==> config.mk <==
export PLATFORM = ihp-sg13g2
export DESIGN_NAME = median_filter_ctrl
export DESIGN_NICKNAME = d
export VERILOG_FILES = /design/src/rtl/median_pkg.sv /design/src/rtl/median_filter_ctrl.sv
export SDC_FILE = /design/constraint.sdc
export NUM_CORES = 1
export LEC_CHECK = 0
export BUFFER_PORTS_ARGS = -buffer_cell sg13g2_buf_2
export CORE_MARGIN = 24
export CORE_UTILIZATION = 49
export CTS_CLUSTER_SIZE = 6
export DETAILED_ROUTE_END_ITERATION = 7
export PLACE_DENSITY = 0.81
export SYNTH_ARGS = -nofsm -noshare
export SYNTH_HDL_FRONTEND = slang
export SYNTH_SLANG_ARGS = --single-unit
==> constraint.sdc <==
create_clock -name clk -period 1.4 [get_ports clk]
set_clock_uncertainty 0.15 [all_clocks]
set_input_delay 0.14 -clock clk [delete_from_list [all_inputs] [get_ports clk]]
set_output_delay 0.14 -clock clk [all_outputs]
set_load 0.02 [all_outputs]
==> src/rtl/median_pkg.sv <==
// Shared types and default geometry for the median filter frame controller.
package median_pkg;

    typedef enum logic [1:0] {
        ST_IDLE  = 2'd0,
        ST_READ  = 2'd1,
        ST_DRAIN = 2'd2,
        ST_DONE  = 2'd3
    } state_e;

    localparam int unsigned DEF_ROWS  = 64;
    localparam int unsigned DEF_COLS  = 20;
    localparam int unsigned DEF_PIX_W = 8;
    localparam int unsigned DEF_AW    = 11;
    localparam int unsigned FRAME_PIX = DEF_ROWS * DEF_COLS;
    localparam int unsigned CYC_W     = 32;

endpackage

==> src/rtl/median_filter_ctrl.sv <==
// Streams one frame from source memory through an external median pipeline into
// destination memory. Optional MEDIAN_CTRL_PERF_EN adds a busy-cycle counter.
module median_filter_ctrl
    import median_pkg::*;
#(
    parameter int unsigned ROWS  = DEF_ROWS,
    parameter int unsigned COLS  = DEF_COLS,
    parameter int unsigned PIX_W = DEF_PIX_W,
    parameter int unsigned AW    = DEF_AW
) (
    input  logic             clk,
    input  logic             rst_n,
    input  logic             start,
    input  logic             abort,
    input  logic             pause,
    output logic             busy,
    output logic             done,
    output logic             src_rd_en,
    output logic [AW-1:0]    src_addr,
    input  logic [PIX_W-1:0] src_rd_data,
    output logic             flt_in_valid,
    output logic [PIX_W-1:0] flt_in_data,
    input  logic             flt_out_valid,
    input  logic [PIX_W-1:0] flt_out_data,
    output logic             dst_wr_en,
    output logic [AW-1:0]    dst_addr,
    output logic [PIX_W-1:0] dst_wr_data
`ifdef MEDIAN_CTRL_PERF_EN
    ,
    output logic [CYC_W-1:0] cycle_cnt
`endif
);

    localparam int unsigned   FRAME    = ROWS * COLS;
    localparam logic [AW-1:0] LAST_IDX = AW'(FRAME - 1);

    state_e          state_q, state_d;
    logic [AW-1:0]   rd_cnt_q, rd_cnt_d;
    logic [AW-1:0]   wr_cnt_q, wr_cnt_d;
    logic            flt_vld_q;
    logic            in_pass;
    logic            rd_fire;
    logic            wr_fire;
    logic            last_rd;
    logic            last_wr;

    // Per-cycle actions; abort suppresses both read and write in its cycle.
    always_comb begin
        in_pass = (state_q == ST_READ) || (state_q == ST_DRAIN);
        rd_fire = (state_q == ST_READ) && !pause && !abort;
        wr_fire = in_pass && flt_out_valid && !abort;
        last_rd = rd_fire && (rd_cnt_q == LAST_IDX);
        last_wr = wr_fire && (wr_cnt_q == LAST_IDX);
    end

    always_ff @(posedge clk or negedge rst_n) begin
        if (!rst_n) begin
            state_q   <= ST_IDLE;
            rd_cnt_q  <= '0;
            wr_cnt_q  <= '0;
            flt_vld_q <= 1'b0;
        end else begin
            state_q   <= state_d;
            rd_cnt_q  <= rd_cnt_d;
            wr_cnt_q  <= wr_cnt_d;
            flt_vld_q <= rd_fire;
        end
    end

    // Counters hold at the last index so they never wrap even when FRAME == 2**AW.
    always_comb begin
        state_d  = state_q;
        rd_cnt_d = rd_cnt_q;
        wr_cnt_d = wr_cnt_q;
        case (state_q)
            ST_IDLE: begin
                if (start) begin
                    state_d  = ST_READ;
                    rd_cnt_d = '0;
                    wr_cnt_d = '0;
                end
            end
            ST_READ: begin
                if (abort) begin
                    state_d = ST_IDLE;
                end else begin
                    if (last_wr) begin
                        state_d = ST_DONE;
                    end else if (last_rd) begin
                        state_d = ST_DRAIN;
                    end
                    if (rd_fire && !last_rd) begin
                        rd_cnt_d = rd_cnt_q + AW'(1);
                    end
                    if (wr_fire && !last_wr) begin
                        wr_cnt_d = wr_cnt_q + AW'(1);
                    end
                end
            end
            ST_DRAIN: begin
                if (abort) begin
                    state_d = ST_IDLE;
                end else begin
                    if (last_wr) begin
                        state_d = ST_DONE;
                    end
                    if (wr_fire && !last_wr) begin
                        wr_cnt_d = wr_cnt_q + AW'(1);
                    end
                end
            end
            ST_DONE: begin
                state_d = ST_IDLE;
            end
            default: begin
                state_d = ST_IDLE;
            end
        endcase
    end

    // Strobes track the current cycle so the write lands with the pipeline result.
    assign busy         = in_pass;
    assign done         = last_wr;
    assign src_rd_en    = rd_fire;
    assign src_addr     = rd_cnt_q;
    assign flt_in_valid = flt_vld_q;
    assign flt_in_data  = flt_vld_q ? src_rd_data : '0;
    assign dst_wr_en    = wr_fire;
    assign dst_addr     = wr_cnt_q;
    assign dst_wr_data  = wr_fire ? flt_out_data : '0;

`ifdef MEDIAN_CTRL_PERF_EN
    logic [CYC_W-1:0] cyc_q;

    // Counts READ/DRAIN cycles of the latest pass; holds once the pass ends.
    always_ff @(posedge clk or negedge rst_n) begin
        if (!rst_n) begin
            cyc_q <= '0;
        end else if ((state_q == ST_IDLE) && start) begin
            cyc_q <= '0;
        end else if (in_pass) begin
            cyc_q <= cyc_q + CYC_W'(1);
        end
    end

    assign cycle_cnt = cyc_q;
`endif

endmodule
==> ihp-sg13g2_excerpts/config.mk <==
# From ihp-sg13g2/config.mk (excerpt)
# The design's config.mk overrides what is set with ?=.
export DONT_USE_CELLS += \
sg13g2_lgcp_1 \
sg13g2_sighold \
sg13g2_slgcp_1 \
sg13g2_dfrbp_2
export IO_PLACER_V ?= Metal2
export IO_PLACER_H ?= Metal3
export CORE_MARGIN ?= 17.5
export PLACE_DENSITY ?= 0.65
export MIN_ROUTING_LAYER    ?= Metal2
export MAX_ROUTING_LAYER    ?= Metal5
==> ihp-sg13g2_excerpts/tech.lef <==
# From ihp-sg13g2/lef/sg13g2_tech.lef (excerpt)
LAYER Metal1
  TYPE ROUTING ;
  DIRECTION HORIZONTAL ;
  PITCH 0.42 ;
  WIDTH 0.16 ;
END Metal1
LAYER Metal2
  TYPE ROUTING ;
  DIRECTION VERTICAL ;
  PITCH 0.48 ;
  WIDTH 0.20 ;
END Metal2
LAYER Metal3
  TYPE ROUTING ;
  DIRECTION HORIZONTAL ;
  PITCH 0.42 ;
  WIDTH 0.20 ;
END Metal3
LAYER Metal4
  TYPE ROUTING ;
  DIRECTION VERTICAL ;
  PITCH 0.48 ;
  WIDTH 0.20 ;
END Metal4
LAYER Metal5
  TYPE ROUTING ;
  DIRECTION HORIZONTAL ;
  PITCH 0.42 ;
  WIDTH 0.20 ;
END Metal5
# From ihp-sg13g2/lef/sg13g2_stdcell.lef (excerpt)
SITE CoreSite
  CLASS CORE ;
  SIZE 0.48 BY 3.78 ;
END CoreSite
==> ihp-sg13g2_excerpts/setRC.tcl <==
# From ihp-sg13g2/setRC.tcl (excerpt)
# Resistance in kohm and capacitance in pF, per um of wire. Final timing uses extracted values instead.
set_layer_rc -layer Metal2 -resistance 2.53519E-03 -capacitance 1.69121E-04
set_layer_rc -layer Metal3 -resistance 1.54329E-03 -capacitance 1.82832E-04
set_layer_rc -layer Metal4 -resistance 6.31424E-04 -capacitance 1.66454E-04
set_layer_rc -layer Metal5 -resistance 6.84051E-04 -capacitance 8.57431E-05
set_wire_rc -signal -resistance 2.07259E-03 -capacitance 1.73072E-04
set_wire_rc -clock -resistance 2.48603E-03 -capacitance 1.44812E-04
==> ihp-sg13g2_excerpts/cells.lib <==
/* Parts of the Liberty data used for synthesis and timing (excerpt, values as in the source).
   Cells: for some kinds of gate, the type with the most instances after synthesis of run 1. Some
   cells of the worst setup path after layout of run 1 are included. Some of that path's arcs have
   their delay table, with only the index points near the path's slews and loads. Other cells,
   attributes and tables are omitted. */
/* ihp-sg13g2/lib/sg13g2_stdcell_typ_1p20V_25C.lib */
library (sg13g2_stdcell_typ_1p20V_25C) {
  delay_model : table_lookup;
  capacitive_load_unit (1,pf);
  leakage_power_unit : "1pW";
  time_unit : "1ns";
  voltage_unit : "1V";
  nom_temperature : 25;
  nom_voltage : 1.2;
  operating_conditions (sg13g2_stdcell_typ_1p20V_25C) {
    process : 1;
    temperature : 25;
    voltage : 1.2;
  }
  lu_table_template (TIMING_DELAY_7x7ds1) {
    variable_1 : input_net_transition;
    variable_2 : total_output_net_capacitance;
  }
  cell (sg13g2_a21oi_1) {
    area : 9.072;
    cell_leakage_power : 114.477;
    pin (Y) {
      direction : "output";
      function : "!((A1*A2)+B1)";
      max_capacitance : 0.3;
    }
    pin (A1) {
      direction : "input";
      capacitance : 0.00301392;
      rise_capacitance : 0.00298592;
      fall_capacitance : 0.00304192;
    }
    pin (A2) {
      direction : "input";
      capacitance : 0.00304949;
      rise_capacitance : 0.00309582;
      fall_capacitance : 0.00300316;
    }
    pin (B1) {
      direction : "input";
      capacitance : 0.00287829;
      rise_capacitance : 0.0029488;
      fall_capacitance : 0.00280779;
    }
  }
  cell (sg13g2_and2_1) {
    area : 9.072;
    cell_leakage_power : 137.61;
    pin (X) {
      direction : "output";
      function : "(A*B)";
      max_capacitance : 0.3;
      timing () {
        related_pin : "A";
        timing_sense : positive_unate;
        timing_type : combinational;
        cell_rise (TIMING_DELAY_7x7ds1) {
          index_1 ("0.0966, 0.174");
          index_2 ("0.001, 0.0234");
          values ( \
            "0.0984872, 0.168245", \
            "0.119611, 0.190195" \
          );
        }
      }
    }
    pin (A) {
      direction : "input";
      capacitance : 0.00254256;
      rise_capacitance : 0.00254437;
      fall_capacitance : 0.00254074;
    }
    pin (B) {
      direction : "input";
      capacitance : 0.00253612;
      rise_capacitance : 0.0025895;
      fall_capacitance : 0.00248274;
    }
  }
  cell (sg13g2_buf_1) {
    area : 7.2576;
    pin (X) {
      direction : "output";
      function : "A";
      max_capacitance : 0.3;
      timing () {
        related_pin : "A";
        timing_sense : positive_unate;
        timing_type : combinational;
        cell_fall (TIMING_DELAY_7x7ds1) {
          index_1 ("0.0966, 0.174");
          index_2 ("0.001, 0.0234");
          values ( \
            "0.0854813, 0.142136", \
            "0.105421, 0.163464" \
          );
        }
      }
    }
    pin (A) {
      direction : "input";
      capacitance : 0.00226339;
      rise_capacitance : 0.00229273;
      fall_capacitance : 0.00223405;
    }
  }
  cell (sg13g2_buf_2) {
    area : 9.072;
    pin (X) {
      direction : "output";
      function : "A";
      max_capacitance : 0.6;
      timing () {
        related_pin : "A";
        timing_sense : positive_unate;
        timing_type : combinational;
        cell_rise (TIMING_DELAY_7x7ds1) {
          index_1 ("0.0186, 0.0966, 0.174");
          index_2 ("0.001, 0.0468");
          values ( \
            "0.0560683, 0.126202", \
            "0.0935084, 0.164723", \
            "0.117733, 0.190429" \
          );
        }
      }
    }
    pin (A) {
      direction : "input";
      capacitance : 0.00261926;
      rise_capacitance : 0.002663;
      fall_capacitance : 0.00257552;
    }
  }
  cell (sg13g2_dfrbpq_1) {
    area : 48.9888;
    cell_leakage_power : 510.516;
    pin (Q) {
      direction : "output";
      function : "IQ";
      max_capacitance : 0.3;
      timing () {
        related_pin : "CLK";
        timing_sense : non_unate;
        timing_type : rising_edge;
        cell_rise (TIMING_DELAY_7x7ds1) {
          index_1 ("0.0186, 0.0966");
          index_2 ("0.001, 0.0234, 0.039");
          values ( \
            "0.156312, 0.221556, 0.264872", \
            "0.193883, 0.259702, 0.303134" \
          );
        }
      }
    }
    pin (CLK) {
      direction : "input";
      capacitance : 0.00276968;
      rise_capacitance : 0.00296935;
      fall_capacitance : 0.00253673;
    }
    pin (D) {
      direction : "input";
      capacitance : 0.00141962;
      rise_capacitance : 0.00140953;
      fall_capacitance : 0.00142972;
    }
    pin (RESET_B) {
      direction : "input";
      capacitance : 0.00508666;
      rise_capacitance : 0.00509659;
      fall_capacitance : 0.00507838;
    }
    ff (IQ,IQN) {
      clear : "RESET_B'";
      clocked_on : "CLK";
      next_state : "D";
    }
  }
  cell (sg13g2_nand4_1) {
    area : 10.8864;
    pin (Y) {
      direction : "output";
      function : "!(A*B*C*D)";
      max_capacitance : 0.3;
      timing () {
        related_pin : "B";
        timing_sense : negative_unate;
        timing_type : combinational;
        cell_fall (TIMING_DELAY_7x7ds1) {
          index_1 ("0.0186, 0.0966");
          index_2 ("0.001, 0.0234");
          values ( \
            "0.0712232, 0.249198", \
            "0.0971045, 0.281225" \
          );
        }
      }
    }
    pin (A) {
      direction : "input";
      capacitance : 0.00287103;
      rise_capacitance : 0.00290247;
      fall_capacitance : 0.00283958;
    }
    pin (B) {
      direction : "input";
      capacitance : 0.00301034;
      rise_capacitance : 0.00310698;
      fall_capacitance : 0.00291369;
    }
    pin (C) {
      direction : "input";
      capacitance : 0.00302907;
      rise_capacitance : 0.00313842;
      fall_capacitance : 0.00291972;
    }
    pin (D) {
      direction : "input";
      capacitance : 0.00299934;
      rise_capacitance : 0.00312127;
      fall_capacitance : 0.00287742;
    }
  }
  cell (sg13g2_nor2_1) {
    area : 7.2576;
    cell_leakage_power : 82.9235;
    pin (Y) {
      direction : "output";
      function : "!(A+B)";
      max_capacitance : 0.3;
    }
    pin (A) {
      direction : "input";
      capacitance : 0.00304068;
      rise_capacitance : 0.00301218;
      fall_capacitance : 0.00306918;
    }
    pin (B) {
      direction : "input";
      capacitance : 0.00291906;
      rise_capacitance : 0.00299277;
      fall_capacitance : 0.00284534;
    }
  }
  cell (sg13g2_nor4_1) {
    area : 10.8864;
    pin (Y) {
      direction : "output";
      function : "!(A+B+C+D)";
      max_capacitance : 0.3;
      timing () {
        related_pin : "C";
        timing_sense : negative_unate;
        timing_type : combinational;
        cell_rise (TIMING_DELAY_7x7ds1) {
          index_1 ("0.0186, 0.0966, 0.174");
          index_2 ("0.001, 0.0234");
          values ( \
            "0.0976314, 0.364548", \
            "0.121566, 0.390387", \
            "0.138547, 0.414868" \
          );
        }
      }
    }
    pin (A) {
      direction : "input";
      capacitance : 0.00298675;
      rise_capacitance : 0.0029524;
      fall_capacitance : 0.00302109;
    }
    pin (B) {
      direction : "input";
      capacitance : 0.003003;
      rise_capacitance : 0.00299387;
      fall_capacitance : 0.00301212;
    }
    pin (C) {
      direction : "input";
      capacitance : 0.00297233;
      rise_capacitance : 0.00298617;
      fall_capacitance : 0.00295848;
    }
    pin (D) {
      direction : "input";
      capacitance : 0.00283259;
      rise_capacitance : 0.00292446;
      fall_capacitance : 0.00274073;
    }
  }
  cell (sg13g2_o21ai_1) {
    area : 9.072;
    cell_leakage_power : 126.64;
    pin (Y) {
      direction : "output";
      function : "!((A1+A2)*B1)";
      max_capacitance : 0.3;
    }
    pin (A1) {
      direction : "input";
      capacitance : 0.00337155;
      rise_capacitance : 0.00346418;
      fall_capacitance : 0.00327892;
    }
    pin (A2) {
      direction : "input";
      capacitance : 0.0033406;
      rise_capacitance : 0.00352754;
      fall_capacitance : 0.00315366;
    }
    pin (B1) {
      direction : "input";
      capacitance : 0.00320963;
      rise_capacitance : 0.00329962;
      fall_capacitance : 0.00311964;
    }
  }
}
# Use of the excerpt's cells after synthesis of run 1
# synth_cells_by_type
cell,n,area_um2
dfrbpq_1,25,1224.7
and2_1,18,163.3
nor2_1,16,116.1
a21oi_1,10,90.7
o21ai_1,10,90.7
nand4_1,7,76.2
nor4_1,5,54.4
buf_1,3,21.8
types not in the excerpt (18),67,705.8
total,161,2543.8

# Cell delays on the worst setup path of the routed design of run 1
# Extracted parasitics: loads include the wires, and delays are computed at the effective capacitance, not at the whole load.
# layout_launch
kind,reg2out
launch_clk_at_ns,0.1962
# layout_path_arcs
cell,pins,edge_in_out,wire_delay_in_ns,input_slew_ns,fanout,output_load_pF,arc_delay_ns,out_arrival_ns
dfrbpq_1,CLK->Q,rise->rise,0.0000,0.0520,4,0.0197,0.2268,0.4231
nand4_1,B->Y,rise->fall,0.0003,0.0874,2,0.0071,0.1439,0.5673
buf_1,A->X,fall->fall,0.0000,0.1175,3,0.0141,0.1242,0.6915
nor4_1,C->Y,fall->rise,0.0002,0.0540,1,0.0044,0.1489,0.8406
and2_1,A->X,rise->rise,0.0000,0.1420,1,0.0036,0.1191,0.9597
buf_2,A->X,rise->rise,0.0000,0.0329,1,0.0222,0.0952,1.0549
# layout_path_end
arrival_time_ns,1.0553
required_time_ns,1.1100
slack_ns,0.0547

==> results of run 1 <==
==> Yosys cell counts (all sizes together) (2+ instances only) <==
cell type  instances
xor2               7
inv                8
o21ai             10
nor3               4
nand3b             4
nor4               6
or2                3
buf                3
or3                5
nor2b              3
nand4              7
nand2              9
nor2              16
and2              18
nand3              8
nand2b             5
xnor2              2
and3               3
dfrbpq            25
mux2               2
a21oi             10
==> registers in the layout, indices dropped and copies added, names as in the netlist <==
signal        count
flt_in_valid      1
src_addr         11
state_q           2
dst_addr         11
==> critical path: cells and delay by family (launching register included) <==
| family | cells | cell delay, ns |
|---|---|---|
| and+or+nand+nor | 3 | 0.41 |
| buffers and inverters | 2 | 0.22 |
| DFF | 1 | 0.23 |
==> per-stage QoR <==
step / util (%) / hold slack (ns) / TNS (ns) / setup slack [ns] / cells
after CTS: 68.9 / 0.0321 / 0 / 0.0161 / 252
after detailed placement: 65.9 / 0.140 / 0 / 0.0505 / 239
after global routing: 70.2 / 0.0424 / -0.0450 / -0.0343 / 259
after floorplan: - / 0.0459 / 0 / 0.0935 / 161
after global placement: 65.9 / 0.140 / 0 / 0.113 / 239
final: 70.2 / 0.0325 / 0 / 0.0547 / 259
==> per-layer routing <==
layer	global-route usage (%)	part of all wire [%]
Metal4	0	0.53
Metal3	8.48	40
Metal2	16.1	60
Metal5	0	0
==> path summary, 6_finish.rpt <==
| check | from | to | slack [ns] | cells past startpoint |
|---|---|---|---|---|
| worst max-delay path | dst_addr[4]$_DFFE_PN0P_ | done | 0.05 | 5 |
| worst min-delay path | rst_n | dst_addr[5]$_DFFE_PN0P_ | 0.03 | 1 |
| worst max register to register | src_addr[2]$_DFFE_PN0P_ | src_addr[9]$_DFFE_PN0P_ | 0.07 | 6 |
| worst min register to register | dst_addr[3]$_DFFE_PN0P_ | dst_addr[3]$_DFFE_PN0P_ | 0.18 | 1 |
| max in group asynchronous | rst_n | src_addr[8]$_DFFE_PN0P_ | 0.76 | 2 |
| min in group clk | abort | state_q[0]$_DFFE_PN0P_ | 0.08 | 4 |
==> cells by family after synthesis <==
logic type / synth area share (%)
AOI/OAI and AO/OA: 8.13
buffers and inverters: 2.57
muxes: 1.43
DFF: 48.1
xor gates and xnor gates: 5.14
and+or+nand+nor: 34.6
==> timing repair <==
item                                    CTS  global route
pin swaps                                 2             7
hold buffers                              1             0
endpoints found under the hold margin     1             0
setup buffers                             4             7
endpoints found under the setup margin    9            20
gates resized for setup                   3             4
==> layout make-up <==
type	instances	share of cell area, %
multi-input combinational	125	36.9
sequential	25	35.8
timing repair buffer	93	23.5
clock buffer	5	2.11
inverter	8	1.27
clock inverter	3	0.475
==> power by group through the flow <==
stage	Clock, mW	Sequential (mW)	Combinational [mW]
finish	0.299	1.01	0.175
global route	0.328	1.01	0.191
CTS	0.303	1.01	0.172
detailed placement	0	1.02	0.164
global placement	0	1.02	0.162
floorplan	0	1.03	0.0660
==> out/qor.txt, run 1 <==
run status - complete, no violations
Seq pwr share - 68.1%
Clk Latency, worst-skew pair - 0.20 ns
top achievable clock speed - 743 MHz
IO buf count - 64
DR DRC count - 0
Tmin final - 1.35 ns
Avg Cell Area, Syn - 15.8 um^2
Pwr Total - 1.48 mW
via count - 1444
mapped cell area - 0.00254 mm^2
DR WL/cell - 24.6 um
sequential fraction of the synthesis area - 48.1%
Initial Util - 51.9%
Worst Path Arrival - 1.06 ns
synthesized flop and latch total - 25
vias in the first global route - 1441
post-DP HPWL - 5040 um
synthesized instance count - 161
max-fanout violation count - 0
DRT Metal2 WL - 3800 um
Rel. slew slack - 90.7%
Finished Cell Area - 0.00344 mm^2
initial antenna violation count - 0
Worst Setup Path Type - flop to output pin
area taken by multi-input logic gates - 0.00127 mm^2
syn nets - 183
GRT Util Overall - 5.91%
CP max stage delay - 0.23 ns
ANT nets after route - 0
Iter 0 DRT Violations - 93
CP cell instances - nand4_1 > buf_1 > nor4_1 > and2_1 > buf_2
commonest non-fill, non-tap cell in the layout - buf_2
Synth-to-Final Area Change - 35.2%
drt first pass iters - 4
die area - 0.0144 mm^2
Worst EP required - 1.11 ns
VDD IR max - 4.38 mV
total wire length - 6370 um
Synth top area share - 48.1%
CTS Buf Count - 5
register area - 0.00123 mm^2
RD Place Congestion - 0.576
# Taps - 0
Vias/cell - 5.58
clock buffer depth - 2
Psw - 0.276 mW
Power Internal - 1.21 mW
clock network power share - 20.1%
row cnt - 18
main flop type after synthesis - dfrbpq_1
share of cells above drive strength 1 - 30.1%
Nets - 280
H-tree depth - 2
leakage - 110 nW
IO Pins - 65
Hold Fails Final Rpt - 0
Metal4 routed WL - 34 um
placed inst area - 0.00323 mm^2
switching fraction of total power - 18.6%
Diodes inserted - 0
max-cap violation count - 0
period utilisation layout - 96.1%
fillcell total - 245
Gate power share - 11.8%
CTS Sinks - 25
CP max stage cell - dfrbpq_1
top cell type by total area after synthesis - dfrbpq_1
hold crit path type - primary input to async pin
library cells used by synthesis - 26
crit end category - output pin
Synth Warn # - 1
CP startpoint kind - flop
final setup fails - 0
largest cells by area after synthesis - dfrbpq_1 (48%), and2_1 (6.4%), nor2_1 (4.6%)
CTS tree - built
Power per Cell Area - 431 mW/mm^2
Reg clk slew, reported paths - 0.05 ns
critical-path maximum fanout - 4
Clock Tree Root - buf_4
Core ar. - 0.00490 mm^2
measured slew at the worst slew-check pin - 0.232 ns
pin count of the biggest net entering global routing - 9
routed length on Metal3 - 2540 um
Final Max Tran Viols - 0
total global routing overflow - 0
most frequent cells in the layout - buf_2 (65), buf_1 (26), dfrbpq_1 (22)
first-pass GRT wire length - 9340 um
die span in x - 120 um
Die Ht - 120 um
(Power assumes the default switching activity.)
==> run 2, diff against run 1 <==
--- a/config.mk
+++ b/config.mk
@@ -6,11 +6,13 @@
 export NUM_CORES = 1
 export LEC_CHECK = 0
 export BUFFER_PORTS_ARGS = -buffer_cell sg13g2_buf_2
+export CELL_PAD_IN_SITES_DETAIL_PLACEMENT = 0
+export CELL_PAD_IN_SITES_GLOBAL_PLACEMENT = 1
 export CORE_MARGIN = 24
-export CORE_UTILIZATION = 49
+export CORE_UTILIZATION = 37
 export CTS_CLUSTER_SIZE = 6
 export DETAILED_ROUTE_END_ITERATION = 7
-export PLACE_DENSITY = 0.81
+export PLACE_DENSITY_LB_ADDON = 0.1
 export SYNTH_ARGS = -nofsm -noshare
 export SYNTH_HDL_FRONTEND = slang
 export SYNTH_SLANG_ARGS = --single-unit
==> run 2 against run 1 <==
Effect of this change:
- cell count rose by 2.7%
- core utilization fell by 17 points
- final area rose by 1.8%
- sequential power barely moved
- non-clock buffer count rose by 7
- global-route usage fell by 0.80 points
- maximum frequency rose by 1.1%
- register-to-register slack improved by 0.03 ns
- sequential cell count did not move
- critical path type unchanged
==> out/qor.txt, run 2 (synthesis results as in run 1) <==
Nets - 287 (+2.5%)
CTS tree - built
DR DRC count - 0 (unchanged)
pin count of the biggest net entering global routing - 9 (unchanged)
hold crit path type - primary input to flop
measured slew at the worst slew-check pin - 0.255 ns (+0.0225 ns)
H-tree depth - 2 (unchanged)
via count - 1498 (+3.7%)
total wire length - 6490 um (+1.8%)
Core ar. - 0.00655 mm^2 (+34%)
row cnt - 21 (+3)
WHS - 0.0726 ns (+0.0401 ns)
run status - complete, no violations
Gate power share - 12.0% (+0.2 points)
period utilisation layout - 95.1% (-1.0 points)
Power per Cell Area - 424 mW/mm^2 (-1.6%)
initial antenna violation count - 0 (unchanged)
RD Place Congestion - 0.610 (+6.0%)
max-fanout violation count - 0 (unchanged)
IO buf count - 64 (unchanged)
CTS Buf Count - 5 (unchanged)
clock buffer depth - 2 (unchanged)
final setup fails - 0 (unchanged)
CTS Sinks - 25 (unchanged)
most frequent cells in the layout - buf_2 (66), buf_1 (29), dfrbpq_1 (23)
worst reg2reg path depth - 7 (+1)
Diodes inserted - 0 (unchanged)
# Taps - 0 (unchanged)
Final Util - 53.5% (-17 points)
ANT nets after route - 0 (unchanged)
IO Pins - 65 (unchanged)
Rel. slew slack - 89.8% (-0.90 points)
crit path launch - state_q[1]$_DFFE_PN0P_
end of the worst register-to-register path - src_addr[7]$_DFFE_PN0P_
Initial Util - 38.8% (-13 points)
Final Max Tran Viols - 0 (unchanged)
Hold Fails Final Rpt - 0 (unchanged)
vias in the first global route - 1470 (+2.0%)
Setup crit end - dst_wr_data[5]
Die Ht - 131 um (+9.1%)
Power Internal - 1.21 mW (about the same)
Clk Latency, worst-skew pair - 0.20 ns (about the same)
Synth-to-Final Area Change - 37.7%
total global routing overflow - 0 (unchanged)
CP startpoint kind - flop
r2r setup slk - 0.10 ns (+0.03 ns)
clock network power share - 20.3% (+0.2 points)
Seq pwr share - 67.8% (-0.3 points)
FF-to-FF Start - src_addr[3]$_DFFE_PN0P_
Vias/cell - 5.63 (+1.0%)
max-cap violation count - 0 (unchanged)
crit end category - output pin
Iter 0 DRT Violations - 66 (-29%)
Psw - 0.278 mW (+0.61%)
switching fraction of total power - 18.7% (+0.082 points)
fillcell total - 418 (+71%)
Tmin final - 1.33 ns (-0.0140 ns)
drt first pass iters - 4 (unchanged)
commonest non-fill, non-tap cell in the layout - buf_2
die area - 0.0171 mm^2 (+19%)
Worst EP required - 1.11 ns (about the same)
critical-path maximum fanout - 8 (+4)
Clock Tree Root - buf_4
Reg clk slew, reported paths - 0.05 ns (about the same)
GRT Util Overall - 5.10% (-0.80 points)
Worst Setup Path Type - flop to output pin
top achievable clock speed - 751 MHz (+1.1%)
Worst Path Arrival - 1.04 ns (-0.02 ns)
first-pass GRT wire length - 9840 um (+5.4%)
share of cells above drive strength 1 - 29.7% (-0.42 points)
leakage - 202 nW (+83%)
DR WL/cell - 24.4 um (-0.91%)
post-DP HPWL - 5280 um (+4.7%)
VDD IR max - 3.52 mV (-20%)
die span in x - 131 um (+9.1%)
-- run 2: stage by stage --
step	power, mW	setup slack, ns	std cells	TNS [ns]	instance area (um^2)
6_report	1.49	0.0688	266	0	3500
5_1_grt	1.55	-0.0113	266	-0.0239	3500
4_1_cts	1.49	0.00622	251	0	3360
3_5_place_dp	1.19	0.0167	242	0	3250
3_3_place_gp	1.18	0.107	242	0	3250
2_1_floorplan	1.10	0.0935	161	0	2540
-- run 2: final cells by class --
| cell class | count | area (um^2) | share of cell area (%) |
|---|---|---|---|
| Multi-Input combinational cell | 125 | 1260 | 35.9 |
| Sequential cell | 25 | 1230 | 35.1 |
| Timing Repair Buffer | 100 | 885 | 25.3 |
| Clock buffer | 5 | 72.6 | 2.07 |
| Inverter | 8 | 43.5 | 1.24 |
| Clock inverter | 3 | 16.3 | 0.466 |
-- run 2: worst min path at each step --
stage / depth (start not counted) / from / end
6_report: 4 / abort / state_q[0]$_DFFE_PN0P_
5_1_grt: 4 / abort / state_q[0]$_DFFE_PN0P_
4_1_cts: 1 / rst_n / src_addr[5]$_DFFE_PN0P_
3_5_place_dp: 2 / abort / state_q[1]$_DFFE_PN0P_
3_3_place_gp: 2 / abort / state_q[1]$_DFFE_PN0P_
2_1_floorplan: 1 / abort / state_q[1]$_DFFE_PN0P_
-- run 2: power groups by stage --
stage / logic [mW] / registers, mW / clock network (mW)
after global routing: 0.195 / 1.01 / 0.345
after global placement: 0.164 / 1.02 / 0
after floorplan: 0.0660 / 1.03 / 0
after detailed placement: 0.168 / 1.02 / 0
final: 0.178 / 1.01 / 0.301
after CTS: 0.172 / 1.00 / 0.310
-- run 2: per-layer routing --
layer   global-route usage (%)  wire (um)
Metal2                    12.7       3550
Metal3                    8.22       2850
Metal5                       0          0
Metal4                       0         80
-- run 2: worst max-delay path: stages, from the launching register on --
cell and delay (ns):
dfrbpq_1 0.21, xnor2_1 0.17, nor2_2 0.13, buf_4 0.14, and2_1 0.10, buf_2 0.10
-- run 2: timing repair --
item | CTS | global route
endpoints found under the hold margin | 1 | 3
resized for setup | 2 | 3
setup endpoints to repair | 8 | 19
setup buffers | 0 | 14
hold buffers | 1 | 1
pin swaps | 2 | 8
==> run 3, diff against run 2 <==
--- a/config.mk
+++ b/config.mk
@@ -12,6 +12,7 @@
 export CORE_UTILIZATION = 37
 export CTS_CLUSTER_SIZE = 6
 export DETAILED_ROUTE_END_ITERATION = 7
+export HOLD_SLACK_MARGIN = 0.15
 export PLACE_DENSITY_LB_ADDON = 0.1
 export SYNTH_ARGS = -nofsm -noshare
 export SYNTH_HDL_FRONTEND = slang
==> run 3 against run 2 <==
Effect of this change:
- non-clock buffer count increased by 1
- final area increased by 0.47%
- wire length decreased by 0.23%
- via count increased by 0.53%
- critical endpoint unchanged
- largest power group unchanged
- highest routed layer unchanged
==> out/qor.txt, run 3 (synthesis results as in run 1) <==
Iter 0 DRT Violations - 60 (-9.1%)
hold crit path type - flop to flop
clock buffer depth - 2 (unchanged)
max-cap violation count - 0 (unchanged)
routed length on Metal3 - 2850 um (about the same)
critical-path maximum fanout - 8 (unchanged)
GRT Util Overall - 5.12% (+0.012 points)
Synth-to-Final Area Change - 38.4%
post-DP HPWL - 5280 um (unchanged)
Final Util - 53.7% (+0.25 points)
total global routing overflow - 0 (unchanged)
CTS Sinks - 25 (unchanged)
Initial Util - 38.8% (unchanged)
Worst EP required - 1.11 ns (about the same)
Gate power share - 12.1% (about the same)
CP cell instances - xnor2_1 > nor2_2 > buf_4 > and2_1 > buf_2
leakage - 201 nW (-0.39%)
IO buf count - 64 (unchanged)
Rel. slew slack - 89.6% (-0.20 points)
total wire length - 6470 um (-0.23%)
CP startpoint kind - flop
Psw - 0.278 mW (about the same)
Core ar. - 0.00655 mm^2 (unchanged)
Worst Path Arrival - 1.04 ns (about the same)
Nets - 288 (+0.35%)
share of cells above drive strength 1 - 29.6% (-0.11 points)
row cnt - 21 (unchanged)
Power per Cell Area - 423 mW/mm^2 (-0.36%)
Clock Tree Root - buf_4
die span in x - 131 um (unchanged)
Worst path top cell family by delay - buffers and inverters
period utilisation layout - 95.1% (about the same)
run status - complete, no violations
vias in the first global route - 1479 (+0.61%)
Reg clk slew, reported paths - 0.05 ns (about the same)
Power Internal - 1.21 mW (+0.14%)
switching fraction of total power - 18.7% (-0.031 points)
CTS Buf Count - 5 (unchanged)
Final Non-Filler Cells - 267 (+0.38%)
Vias/cell - 5.64 (+0.16%)
WHS - 0.185 ns (+0.112 ns)
via count - 1506 (+0.53%)
Hold Fails Final Rpt - 0 (unchanged)
crit end category - output pin
DR WL/cell - 24.2 um (-0.60%)
final setup fails - 0 (unchanged)
Final Max Tran Viols - 0 (unchanged)
most frequent cells in the layout - buf_2 (66), buf_1 (29), dfrbpq_1 (23)
Pwr Total - 1.49 mW (+0.11%)
max-fanout violation count - 0 (unchanged)
pin count of the biggest net entering global routing - 9 (unchanged)
first-pass GRT wire length - 9870 um (+0.29%)
placed inst area - 0.00325 mm^2 (unchanged)
fillcell total - 418 (unchanged)
H-tree depth - 2 (unchanged)
ANT nets after route - 0 (unchanged)
CP max stage delay - 0.21 ns (about the same)
top achievable clock speed - 751 MHz (about the same)
DR DRC count - 0 (unchanged)
Setup TNS - 0 ns (unchanged)
measured slew at the worst slew-check pin - 0.260 ns (+0.00491 ns)
die area - 0.0171 mm^2 (unchanged)
Place WS - 0.0167 ns (unchanged)
drt first pass iters - 4 (unchanged)
clock network power share - 20.2% (about the same)
# Taps - 0 (unchanged)
Metal4 routed WL - 81 um (+1.3%)
RD Place Congestion - 0.610 (unchanged)
Tmin final - 1.33 ns (+0.000104 ns)
VDD IR max - 3.52 mV (about the same)
Diodes inserted - 0 (unchanged)
Clk Latency, worst-skew pair - 0.20 ns (about the same)
IO Pins - 65 (unchanged)
Inst Count DP - 242 (unchanged)
DRT Metal2 WL - 3540 um (-0.48%)
Finished Cell Area - 0.00352 mm^2 (+0.47%)
CP max stage cell - dfrbpq_1
Setup WS post-layout - 0.0687 ns (-0.000104 ns)
commonest non-fill, non-tap cell in the layout - buf_2
Seq pwr share - 67.7% (about the same)
Bufs and invs on worst path - 2 (unchanged)
Worst Setup Path Type - flop to output pin
initial antenna violation count - 0 (unchanged)
Die Ht - 131 um (unchanged)
CTS tree - built
run 3: worst register-to-register path: stages (launching register included):
cell and delay [ns]:
dfrbpq_1 0.22, nand4_1 0.11, buf_4 0.11, nor4_2 0.15, buf_2 0.13, nand4_1 0.15, xor2_1 0.13, nor2_1 0.05
run 3: layout make-up:
cell class              count  area, um^2  area share [%]
inverters                   8        43.5            1.24
multi-input cells         125        1260            35.7
clock buffers               5        72.6            2.06
clock inverters             3        16.3           0.464
repair buffers            101         902            25.6
flip-flops and latches     25        1230            34.9
run 3: power groups by stage:
stage               registers (mW)  clock network [mW]  logic, mW
detailed placement            1.02                   0      0.168
CTS                           1.00               0.310      0.176
floorplan                     1.03                   0     0.0660
global route                  1.01               0.345      0.197
finish                        1.01               0.301      0.180
global placement              1.02                   0      0.164
run 3: repair_timing:
action / in CTS / in global routing
gates resized for setup: 2 / 3
endpoints found under the setup margin: 8 / 19
hold buffers: 3 / 0
hold endpoints to repair: 6 / 0
pin swaps: 2 / 8
setup buffers: 0 / 14
run 3: path summary, 6_finish.rpt:
check                                              from                 endpoint  slack [ns]  depth (start not counted)
min in group asynchronous                         rst_n  src_addr[4]$_DFFE_PN0P_        0.36                          2
worst max register to register  src_addr[3]$_DFFE_PN0P_  src_addr[7]$_DFFE_PN0P_        0.09                          7
worst min register to register  dst_addr[7]$_DFFE_PN0P_  dst_addr[7]$_DFFE_PN0P_        0.18                          2
worst max-delay path             state_q[1]$_DFFE_PN0P_           dst_wr_data[5]        0.07                          5
worst min-delay path            dst_addr[7]$_DFFE_PN0P_  dst_addr[7]$_DFFE_PN0P_        0.18                          2
max in group asynchronous                         rst_n  dst_addr[1]$_DFFE_PN0P_        0.41                          3
run 3: routing by layer:
layer	global-route usage (%)	part of all wire, %
Metal4	0	1.3
Metal3	8.22	44
Metal5	0	0
Metal2	12.8	55
